===== src/rtl/marian_ctrl_pkg.sv =====
// Shared register offsets, AXI response codes and FSM encodings for the
// Marian control/exit/UART register slice.
package marian_ctrl_pkg;

    localparam logic [5:0] EXIT_OFF       = 6'h00;
    localparam logic [5:0] UART_TX_OFF    = 6'h08;
    localparam logic [5:0] UART_STAT_OFF  = 6'h10;
    localparam logic [5:0] BOOT_READY_OFF = 6'h30;

    typedef enum logic [1:0] {
        OKAY   = 2'd0,
        EXOKAY = 2'd1,
        SLVERR = 2'd2,
        DECERR = 2'd3
    } axi_resp_e;

    typedef enum logic [1:0] {
        ST_IDLE,
        ST_W_DATA,
        ST_W_RESP,
        ST_R_RESP
    } ctrl_state_e;

    typedef enum logic [2:0] {
        SEL_EXIT,
        SEL_UART,
        SEL_STAT,
        SEL_BOOT,
        SEL_NONE
    } reg_sel_e;

endpackage


===== src/rtl/marian_uart_tx.sv =====
// 8N1 UART transmitter; busy from the accepting cycle through the end of the stop bit.
module marian_uart_tx #(
    parameter int unsigned CLKS_PER_BIT = 434
) (
    input  logic       clk_i,
    input  logic       rst_i,
    input  logic       valid_i,
    input  logic [7:0] data_i,
    output logic       busy_o,
    output logic       tx_o
);

    localparam int unsigned CW = $clog2(CLKS_PER_BIT + 1);

    logic [CW-1:0] baud_cnt;
    logic [3:0]    bit_idx;
    logic [7:0]    shreg;

    // bit_idx: 0 = start, 1..8 = data, 9 = stop
    always_ff @(posedge clk_i) begin
        if (rst_i) begin
            busy_o   <= 1'b0;
            tx_o     <= 1'b1;
            baud_cnt <= '0;
            bit_idx  <= '0;
            shreg    <= '0;
        end else if (!busy_o) begin
            if (valid_i) begin
                busy_o   <= 1'b1;
                tx_o     <= 1'b0;
                shreg    <= data_i;
                baud_cnt <= '0;
                bit_idx  <= '0;
            end
        end else if (baud_cnt == CW'(CLKS_PER_BIT - 1)) begin
            baud_cnt <= '0;
            if (bit_idx == 4'd9) begin
                busy_o <= 1'b0;
            end else begin
                bit_idx <= bit_idx + 4'd1;
                if (bit_idx == 4'd8) begin
                    tx_o <= 1'b1;
                end else begin
                    tx_o  <= shreg[0];
                    shreg <= shreg >> 1;
                end
            end
        end else begin
            baud_cnt <= baud_cnt + CW'(1);
        end
    end

endmodule


===== src/rtl/marian_ctrl_uart.sv =====
// Single-beat AXI slave holding BOOT_READY, EXIT/tohost and a byte UART TX.
module marian_ctrl_uart
    import marian_ctrl_pkg::*;
#(
    parameter int unsigned             ADDR_WIDTH  = 64,
    parameter int unsigned             DATA_WIDTH  = 64,
    parameter logic [ADDR_WIDTH-1:0]   CTRL_BASE   = 'h0600_0000,
    parameter int unsigned             CLK_FREQ_HZ = 50_000_000,
    parameter int unsigned             BAUD_RATE   = 115200
) (
    input  logic                    clk_i,
    input  logic                    rst_i,
    input  logic                    aw_valid_i,
    output logic                    aw_ready_o,
    input  logic [ADDR_WIDTH-1:0]   aw_addr_i,
    input  logic                    w_valid_i,
    output logic                    w_ready_o,
    input  logic [DATA_WIDTH-1:0]   w_data_i,
    input  logic [DATA_WIDTH/8-1:0] w_strb_i,
    input  logic                    w_last_i,
    output logic                    b_valid_o,
    input  logic                    b_ready_i,
    output logic [1:0]              b_resp_o,
    input  logic                    ar_valid_i,
    output logic                    ar_ready_o,
    input  logic [ADDR_WIDTH-1:0]   ar_addr_i,
    output logic                    r_valid_o,
    input  logic                    r_ready_i,
    output logic [DATA_WIDTH-1:0]   r_data_o,
    output logic [1:0]              r_resp_o,
    output logic                    r_last_o,
    output logic                    boot_ready_o,
    output logic [DATA_WIDTH-1:0]   exit_o,
    output logic                    uart_tx_o
);

    localparam int unsigned CLKS_PER_BIT = CLK_FREQ_HZ / BAUD_RATE;

    ctrl_state_e state;
    reg_sel_e    wr_sel;
    reg_sel_e    rd_sel;
    logic        live;
    logic        uart_busy;
    logic        uart_valid;
    logic        unused_bits;

    function automatic reg_sel_e decode(input logic [ADDR_WIDTH-1:0] a);
        if (a[ADDR_WIDTH-1:6] != CTRL_BASE[ADDR_WIDTH-1:6]) return SEL_NONE;
        case ({a[5:3], 3'b000})
            EXIT_OFF:       return SEL_EXIT;
            UART_TX_OFF:    return SEL_UART;
            UART_STAT_OFF:  return SEL_STAT;
            BOOT_READY_OFF: return SEL_BOOT;
            default:        return SEL_NONE;
        endcase
    endfunction

    assign rd_sel      = decode(ar_addr_i);
    assign unused_bits = ^{w_last_i, aw_addr_i[2:0], ar_addr_i[2:0]};

    // live gates the ready outputs low while rst_i is held
    assign aw_ready_o = live && (state == ST_IDLE);
    assign ar_ready_o = live && (state == ST_IDLE) && !aw_valid_i;
    assign w_ready_o  = (state == ST_W_DATA) && !((wr_sel == SEL_UART) && uart_busy);
    assign uart_valid = w_valid_i && w_ready_o && (wr_sel == SEL_UART) && w_strb_i[0];
    assign r_last_o   = 1'b1;

    always_ff @(posedge clk_i) begin
        if (rst_i) begin
            state        <= ST_IDLE;
            live         <= 1'b0;
            wr_sel       <= SEL_NONE;
            b_valid_o    <= 1'b0;
            b_resp_o     <= OKAY;
            r_valid_o    <= 1'b0;
            r_data_o     <= '0;
            r_resp_o     <= OKAY;
            exit_o       <= '0;
            boot_ready_o <= 1'b0;
        end else begin
            live <= 1'b1;
            unique case (state)
                ST_IDLE: begin
                    if (aw_valid_i && aw_ready_o) begin
                        wr_sel <= decode(aw_addr_i);
                        state  <= ST_W_DATA;
                    end else if (ar_valid_i && ar_ready_o) begin
                        r_valid_o <= 1'b1;
                        r_resp_o  <= OKAY;
                        r_data_o  <= '0;
                        case (rd_sel)
                            SEL_EXIT: r_data_o    <= exit_o;
                            SEL_STAT: r_data_o[0] <= uart_busy;
                            SEL_BOOT: r_data_o[0] <= boot_ready_o;
                            SEL_NONE: r_resp_o    <= DECERR;
                            default:  ;
                        endcase
                        state <= ST_R_RESP;
                    end
                end
                ST_W_DATA: begin
                    if (w_valid_i && w_ready_o) begin
                        b_valid_o <= 1'b1;
                        b_resp_o  <= OKAY;
                        case (wr_sel)
                            SEL_EXIT: begin
                                for (int unsigned i = 0; i < DATA_WIDTH / 8; i++) begin
                                    if (w_strb_i[i]) exit_o[i*8 +: 8] <= w_data_i[i*8 +: 8];
                                end
                            end
                            SEL_BOOT: if (w_strb_i[0]) boot_ready_o <= w_data_i[0];
                            SEL_STAT: b_resp_o <= SLVERR;
                            SEL_NONE: b_resp_o <= DECERR;
                            default:  ;
                        endcase
                        state <= ST_W_RESP;
                    end
                end
                ST_W_RESP: begin
                    if (b_ready_i) begin
                        b_valid_o <= 1'b0;
                        state     <= ST_IDLE;
                    end
                end
                ST_R_RESP: begin
                    if (r_ready_i) begin
                        r_valid_o <= 1'b0;
                        state     <= ST_IDLE;
                    end
                end
                default: state <= ST_IDLE;
            endcase
        end
    end

    marian_uart_tx #(
        .CLKS_PER_BIT(CLKS_PER_BIT)
    ) u_uart_tx (
        .clk_i  (clk_i),
        .rst_i  (rst_i),
        .valid_i(uart_valid),
        .data_i (w_data_i[7:0]),
        .busy_o (uart_busy),
        .tx_o   (uart_tx_o)
    );

endmodule


===== config.mk =====
export PLATFORM = asap7
export DESIGN_NAME = marian_ctrl_uart
export DESIGN_NICKNAME = d
export VERILOG_FILES = /design/src/rtl/marian_ctrl_pkg.sv /design/src/rtl/marian_uart_tx.sv /design/src/rtl/marian_ctrl_uart.sv
export SDC_FILE = /design/constraint.sdc
export NUM_CORES = 1
export LEC_CHECK = 0
export BUFFER_PORTS_ARGS = -buffer_cell BUFx4_ASAP7_75t_R
export CAP_MARGIN = 20
export CORE_MARGIN = 2
export CORE_UTILIZATION = 46
export CORNER = BC
export CTS_CLUSTER_SIZE = 8
export DETAILED_ROUTE_END_ITERATION = 6
export GPL_ROUTABILITY_DRIVEN = 1
export PLACE_DENSITY_LB_ADDON = 0.3
export REMOVE_ABC_BUFFERS = 1
export SLEW_MARGIN = 20
export SYNTH_ARGS = -nofsm -noshare
export SYNTH_HDL_FRONTEND = slang
export SYNTH_SLANG_ARGS = --single-unit

===== constraint.sdc =====
# times in ps, capacitances in fF
create_clock -name clk_i -period 230 [get_ports clk_i]
set_input_delay 57.5 -clock clk_i [delete_from_list [all_inputs] [get_ports clk_i]]
set_output_delay 57.5 -clock clk_i [all_outputs]
set_load 1 [all_outputs]

==> results of run 1 <==
-- power by group --
| part | internal, mW | switching (mW) |
|---|---|---|
| clock | 0.767 | 0.461 |
| combinational | 0.159 | 0.108 |
| sequential | 1.08 | 0.00268 |
| total | 2.00 | 0.572 |
-- stage by stage --
step / power [mW] / utilization, %
global route: 2.62 / 64.7
global placement: 1.37 / 61.6
CTS: 2.58 / 64.4
floorplan: 1.19 / -
finish: 2.57 / 64.7
detailed placement: 1.37 / 61.6
-- final timing paths --
check,start,to,cells after the start
setup / recovery,state[0],r_data_o[45],7
hold / removal,w_data_i[45],exit_o[45],2
hold reg to reg,b_valid_o,b_valid_o,2
setup reg to reg,state[0],r_data_o[45],7
-- cells by family (layout without fill, tap and decap cells) --
logic type                Yosys count  count (layout)  share of synthesized area, %
AOI/OAI and AO/OA                 265             265                          23.5
other                               1               1                        0.0359
DFF                               163             163                          39.0
buffers and inverters             256             603                          11.8
and+or+nand+nor                   329             329                          25.4
xor gates and xnor gates            2               2                         0.264
-- cell usage after synthesis, drive strengths merged --
cell type  instances  share of area [%]
AND2              10               0.72
AND3              10               0.72
AND4               6               0.50
AND5               3               0.43
AO21              80                5.7
AO221              2               0.24
AO31               1               0.19
AO32               1              0.096
AOI21             72                6.9
BUF               88                5.7
DFFHQN           163                 39
INV              168                6.0
NAND2             87                6.3
NOR2              20                1.4
OA21              12                1.0
OA211             84                8.0
OAI21             12                1.1
OAI22              1               0.12
OR2                2               0.14
OR3               81                5.8
OR4               99                8.3
OR5               11                1.1
TIEHI              1              0.036
XNOR2              1               0.13
XOR2               1               0.13
-- final cells by class --
| cell class | instances | area (um2) | share of cell area [%] |
|---|---|---|---|
| Clock buffer | 25 | 5.98 | 3.58 |
| Sequential cell | 163 | 47.6 | 28.5 |
| Tie cell | 1 | 0.0437 | 0.0262 |
| Tap cell | 118 | 3.44 | 2.06 |
| Inverter | 168 | 7.39 | 4.43 |
| Clock inverter | 7 | 0.744 | 0.446 |
| Multi-Input combinational cell | 596 | 59.9 | 35.9 |
| Timing Repair Buffer | 403 | 41.8 | 25.1 |
-- metal layers --
| metal | wire length [um] | track usage, % | up-vias |
|---|---|---|---|
| M1 | - | - | 4169 |
| M2 | 1300 | 22.0 | 5525 |
| M3 | 1540 | 18.3 | 789 |
| M4 | 518 | 5.89 | 166 |
| M5 | 211 | 3.13 | 0 |
| M6 | 0 | 0 | 0 |
| M7 | 0 | 0 | - |
-- sequential cells by signal, indices dropped and copies added, names as in the netlist --
register / count
b_resp_o: 2
b_valid_o: 1
boot_ready_o: 1
exit_o: 64
live: 1
r_data_o: 64
r_resp_o: 1
r_valid_o: 1
state: 2
u_uart_tx.baud_cnt: 9
u_uart_tx.bit_idx: 4
u_uart_tx.busy_o: 1
u_uart_tx.shreg: 8
u_uart_tx.tx_o: 1
wr_sel: 3
-- timing repair --
item                       in CTS  in global routing
setup endpoints to repair       3                 19
hold buffers                    0                  0
pin swaps                       1                  3
setup buffers                   7                  4
gates resized for setup         6                  6
-- critical path, cell delays in order (launching register included) --
cell and delay (ps):
DFFHQNx2 42, BUFx3 17, NAND2x1 9, OR4x2 47
BUFx12f 25, OR3x1 26, OR4x1 28, AOI21x1 9
==> run summary, run 1 <==
status = finished, violations left
failing checks = setup timing
vias in the first global route = 9,826
Die X = 20.3 um
Worst setup EP type = flop
flop2flop setup slack = -6 ps
synthesized area per cell = 0.120 um2
placed cells = 1,438
TNS Setup = -38.7 ps
arrival time of the worst setup path = 283 ps
Routed Antenna Nets = 0
Post-Synthesis Cells = 1,016
largest net degree at the start of global routing = 62
total grt overflow = 0
Worst-Skew Late Latency = 63 ps
core area = 258 um2
row cnt = 59
clk sink count = 163
CTS Root Cell = BUFx4
global-route wire length before repair = 5330 um
Synth Warn # = 1
Post-route DRC = 0
sequential share of the synthesized area = 39.0%
fin crit period = 236 ps
DR vias = 10,600
static leakage = 123 nW
Place WS = -26.8 ps
fillcell total = 1,399
Via density = 7.19
maximum fanout along the worst path = 30
antenna cells = 0
Initial Util = 47.2%
worst-case clock buffer depth = 2
fin cells = 1,481
post-DR wirelength/cell = 2.41 um
Die Ht = 20.3 um
data required time of the critical path = 277 ps
relative slew slack = 50.9%
Worst Hold Class = in2reg
Synth cell types = 28
CTS tree = built
final hold violation count = 0
Tot GR Track Use = 10.0%
final worst slack = -6.31 ps
share of cells above drive strength 1 = 40.6%
H-tree depth = 4
DIE AREA = 411 um2
IO Count = 348
most common cell after layout, fill and taps aside = BUFx4
GPL Wtd Cong = 0.553
commonest cells after routing, fill and taps aside = BUFx4 (339), INVx1 (165), DFFHQNx1 (160)
First-pass DRT Iterations = 4
flop and latch count out of synthesis = 163
Nets = 1,558
post-DP HPWL = 2780 um
Clock Skew = 5.07 ps
setup violators final = 10
fin area = 167 um2
slew at the pin with the worst max-slew slack = 157 ps
Placed Area = 159 um2
Area Growth Syn to Fin = 37.1%
critical path launch point type = flop
Clock Pin Slew Worst Setup and Hold Paths = 15 ps
Num CTS Buffers = 17
Fmax = 4230 MHz
power per cell area = 15,400 mW/mm2
Final Max Slew Viols = 0
# port buffers = 339
total wire length = 3580 um
DR iter-0 viols = 227
Max Cap Viol = 0
final hold slack = 19.0 ps
period utilization = 103%
Synth Cell Area = 122 um2
critical path type = reg2reg
RSZ-0062 raised after global routing = yes
worst ir drop on vdd = 6.18 mV
(Power assumes the default switching activity.)
==> run 2, diff against run 1 <==
- CELL_PAD_IN_SITES_DETAIL_PLACEMENT: default -> 1
- CELL_PAD_IN_SITES_GLOBAL_PLACEMENT: default -> 1
- CORE_UTILIZATION: 46 -> 35
==> run summary, run 2 (synthesis results as in run 1) <==
commonest cells after routing, fill and taps aside = BUFx4 (337), INVx1 (164), DFFHQNx1 (162)
largest net degree at the start of global routing = 51
clk sink count = 163
share of cells above drive strength 1 = 40.4%
Place WS = -37.2 ps
data required time of the critical path = 173 ps
arrival time of the worst setup path = 172 ps
M4 wire len = 551 um
Area Growth Syn to Fin = 35.7%
static leakage = 119 nW
Initial Util = 35.7%
final worst slack = 0.770 ps
post-DP HPWL = 3100 um
slew at the pin with the worst max-slew slack = 105 ps
IO Count = 348
top sig layer = M5
critical path launch point type = flop
Clock Pin Slew Worst Setup and Hold Paths = 15 ps
Fmax = 4360 MHz
antenna cells = 0
DR vias = 10,600
total grt overflow = 0
Tot GR Track Use = 9.17%
DIE AREA = 513 um2
worst ir drop on vdd = 5.57 mV
critical path type = reg2out
relative slew slack = 67.1%
Nets = 1,556
CTS tree = built
CTS Root Cell = BUFx4
flop2flop setup slack = 1 ps
status = finished, final reports clean
Die X = 22.6 um
Worst-Skew Late Latency = 64 ps
row cnt = 68
setup violators final = 0
RSZ-0062 raised after global routing = yes
Post-route DRC = 0
fillcell total = 2,342
Final Power = 2.35 mW
Num CTS Buffers = 17
GPL Wtd Cong = 0.573
fin crit period = 229 ps
worst-case clock buffer depth = 2
First-pass DRT Iterations = 4
Clock Skew = 3.96 ps
power per cell area = 14,200 mW/mm2
Die Ht = 22.6 um
post-DR wirelength/cell = 2.66 um
M3 Wirelength = 1740 um
biggest regs = exit_o (64), r_data_o (64), u_uart_tx.baud_cnt (9)
most common cell after layout, fill and taps aside = BUFx4
Via density = 7.09
Routed Antenna Nets = 0
vias in the first global route = 10,200
core area = 341 um2
period utilization = 99.7%
maximum fanout along the worst path = 2
# port buffers = 339
H-tree depth = 4
Max Cap Viol = 0
global-route wire length before repair = 5920 um
Worst Hold Class = in2reg
Worst setup EP type = output port
final hold violation count = 0
Final Max Slew Viols = 0
DR iter-0 viols = 163
total wire length = 3970 um
M2 wire length = 1520 um
-- run 2: final timing paths --
path	from	end	depth (start not counted)
worst max register to register	state[1]	r_data_o[12]	7
worst min-delay path	w_data_i[12]	exit_o[12]	2
worst min register to register	r_data_o[0]	r_data_o[0]	2
worst max-delay path	wr_sel[1]	w_ready_o	4
-- run 2: metal layers --
metal / vias to the layer above / global-route usage [%]
M7: - / 0
M3: 634 / 17.3
M6: 0 / 0
M4: 163 / 6.17
M2: 5643 / 19.2
M1: 4164 / -
M5: 0 / 2.32
-- run 2: critical path: stages (launching register included) --
cell      delay [ps]
DFFHQNx1          42
INVx2              7
OR4x1             29
AND2x2            18
BUFx6f            12
-- run 2: per-stage QoR --
stage / hold WS, ps / area [um2] / setup TNS, ps / instances / utilization, %
6_report: 17.5 / 165 / 0 / 1496 / 48.4
5_1_grt: 13.4 / 165 / -63.5 / 1496 / 48.4
4_1_cts: 15.6 / 165 / -3.81 / 1494 / 48.3
3_5_place_dp: 45.2 / 158 / -2019 / 1451 / 46.5
3_3_place_gp: 45.5 / 158 / -1942 / 1451 / 46.5
2_1_floorplan: 43.8 / 115 / -19251 / 928 / -
-- run 2: area by class of cell --
| type | instances | area (um2) | share of cell area (%) |
|---|---|---|---|
| multi-input combinational | 596 | 59.9 | 36.3 |
| tie | 1 | 0.0437 | 0.0265 |
| tap | 136 | 3.97 | 2.40 |
| sequential | 163 | 47.5 | 28.8 |
| timing repair buffer | 401 | 41.1 | 24.9 |
| clock inverter | 6 | 0.496 | 0.300 |
| clock buffer | 25 | 4.68 | 2.83 |
| inverter | 168 | 7.41 | 4.48 |
-- run 2: report_power, final --
group | switching (mW) | internal (mW)
combinational | 0.109 | 0.161
sequential | 0.00366 | 1.08
clock | 0.423 | 0.574
-- run 2: repair_timing --
item / CTS / global route
pin swaps: 3 / 2
endpoints found under the setup margin: 3 / 31
gates resized for setup: 8 / 3
setup buffers: 12 / 2
hold buffers: 0 / 0
==> run 3, diff against run 2 <==
- BUFFER_PORTS_ARGS: -buffer_cell BUFx4_ASAP7_75t_R -> -buffer_cell BUFx2_ASAP7_75t_R
==> run summary, run 3 (synthesis results as in run 1) <==
arrival time of the worst setup path = 172 ps
Nets = 1,551
IO Count = 348
final hold violation count = 0
post-DR wirelength/cell = 2.64 um
status = finished, final reports clean
H-tree depth = 4
antenna cells = 0
worst ir drop on vdd = 6.46 mV
Clock Skew = 4.18 ps
Tot GR Track Use = 9.02%
First-pass DRT Iterations = 4
Num CTS Buffers = 17
row cnt = 68
biggest regs = exit_o (64), r_data_o (64), u_uart_tx.baud_cnt (9)
largest net degree at the start of global routing = 65
DR vias = 10,600
GPL Wtd Cong = 0.577
critical path launch point type = flop
critical path type = reg2out
relative slew slack = 41.1%
share of cells above drive strength 1 = 40.3%
placed cells = 1,450
Initial Util = 35.7%
total grt overflow = 0
most common cell after layout, fill and taps aside = BUFx2
Area Growth Syn to Fin = 28.8%
Fmax = 4360 MHz
clk sink count = 163
slew at the pin with the worst max-slew slack = 188 ps
DR iter-0 viols = 213
Routed Antenna Nets = 0
DIE AREA = 513 um2
post-DP HPWL = 3050 um
Post-route DRC = 0
Via density = 7.10
power per cell area = 16,100 mW/mm2
CTS tree = built
Die X = 22.6 um
commonest cells after routing, fill and taps aside = BUFx2 (335), INVx1 (164), DFFHQNx1 (161)
data required time of the critical path = 173 ps
Worst-Skew Late Latency = 64 ps
vias in the first global route = 10,300
RSZ-0062 raised after global routing = yes
CTS Root Cell = BUFx4
Max Cap Viol = 0
Worst setup EP type = output port
Final Power = 2.52 mW
setup violators final = 0
core area = 341 um2
CTS Hold Bufs = 0
# port buffers = 339
global-route wire length before repair = 5820 um
final hold slack = 12.6 ps
fin cells = 1,491
Worst Hold Class = in2reg
Final Max Slew Viols = 0
maximum fanout along the worst path = 2
static leakage = 109 nW
period utilization = 99.7%
Die Ht = 22.6 um
fillcell total = 2,371
total wire length = 3940 um
fin crit period = 229 ps
Clock Pin Slew Worst Setup and Hold Paths = 14 ps
worst-case clock buffer depth = 2
==> run 3: power by group <==
group          switching (mW)  internal, mW  leakage (nW)
sequential            0.00421          1.08          26.9
combinational           0.109         0.111          76.2
clock                   0.446         0.774          6.34
==> run 3: path summary, 6_finish.rpt <==
check,startpoint,end,slack (ps),depth (start not counted)
max,wr_sel[1],w_ready_o,0.7,4
min,w_data_i[43],exit_o[43],13,2
max reg2reg,state[1],r_data_o[28],8,6
min reg2reg,r_data_o[0],r_data_o[0],46,2
==> run 3: final cells by class <==
type	count	area [um2]	share of cell area, %
multi-input combinational	596	59.9	38.2
clock inverter	5	0.467	0.298
inverter	168	7.41	4.73
tap	136	3.97	2.53
tie	1	0.0437	0.0279
clock buffer	26	6.14	3.92
timing repair buffer	396	31.3	20.0
sequential	163	47.6	30.3
==> run 3: metrics by stage <==
stage,util [%],worst slack (ps),area (um2),setup TNS [ps]
detailed placement,43.7,-31.4,149,-1684
floorplan,-,-244,115,-19251
CTS,45.9,-5.62,157,-10.5
finish,46.0,0.693,157,0
global placement,43.7,-29.4,149,-1512
global route,46.0,-7.20,157,-13.2
==> run 3: layer usage <==
metal | wire length (um) | vias to the layer above | GRT usage [%]
M7 | 0 | - | 0
M6 | 0 | 0 | 0
M5 | 187 | 0 | 2.69
M4 | 539 | 166 | 5.61
M3 | 1710 | 666 | 17.0
M2 | 1500 | 5603 | 19.0
M1 | - | 4154 | -
==> run 3: timing repair <==
action	CTS	global route
pin swaps	1	0
setup endpoints to repair	3	5
gates cloned	0	0
resized for setup	7	2
setup buffers	8	2
endpoints found under the hold margin	0	0
==> run 3: worst max-delay path, cell delays in order (launching register included) <==
cell	delay (ps)
DFFHQNx1	42
INVx2	7
OR4x1	29
AND2x2	16
BUFx3	13
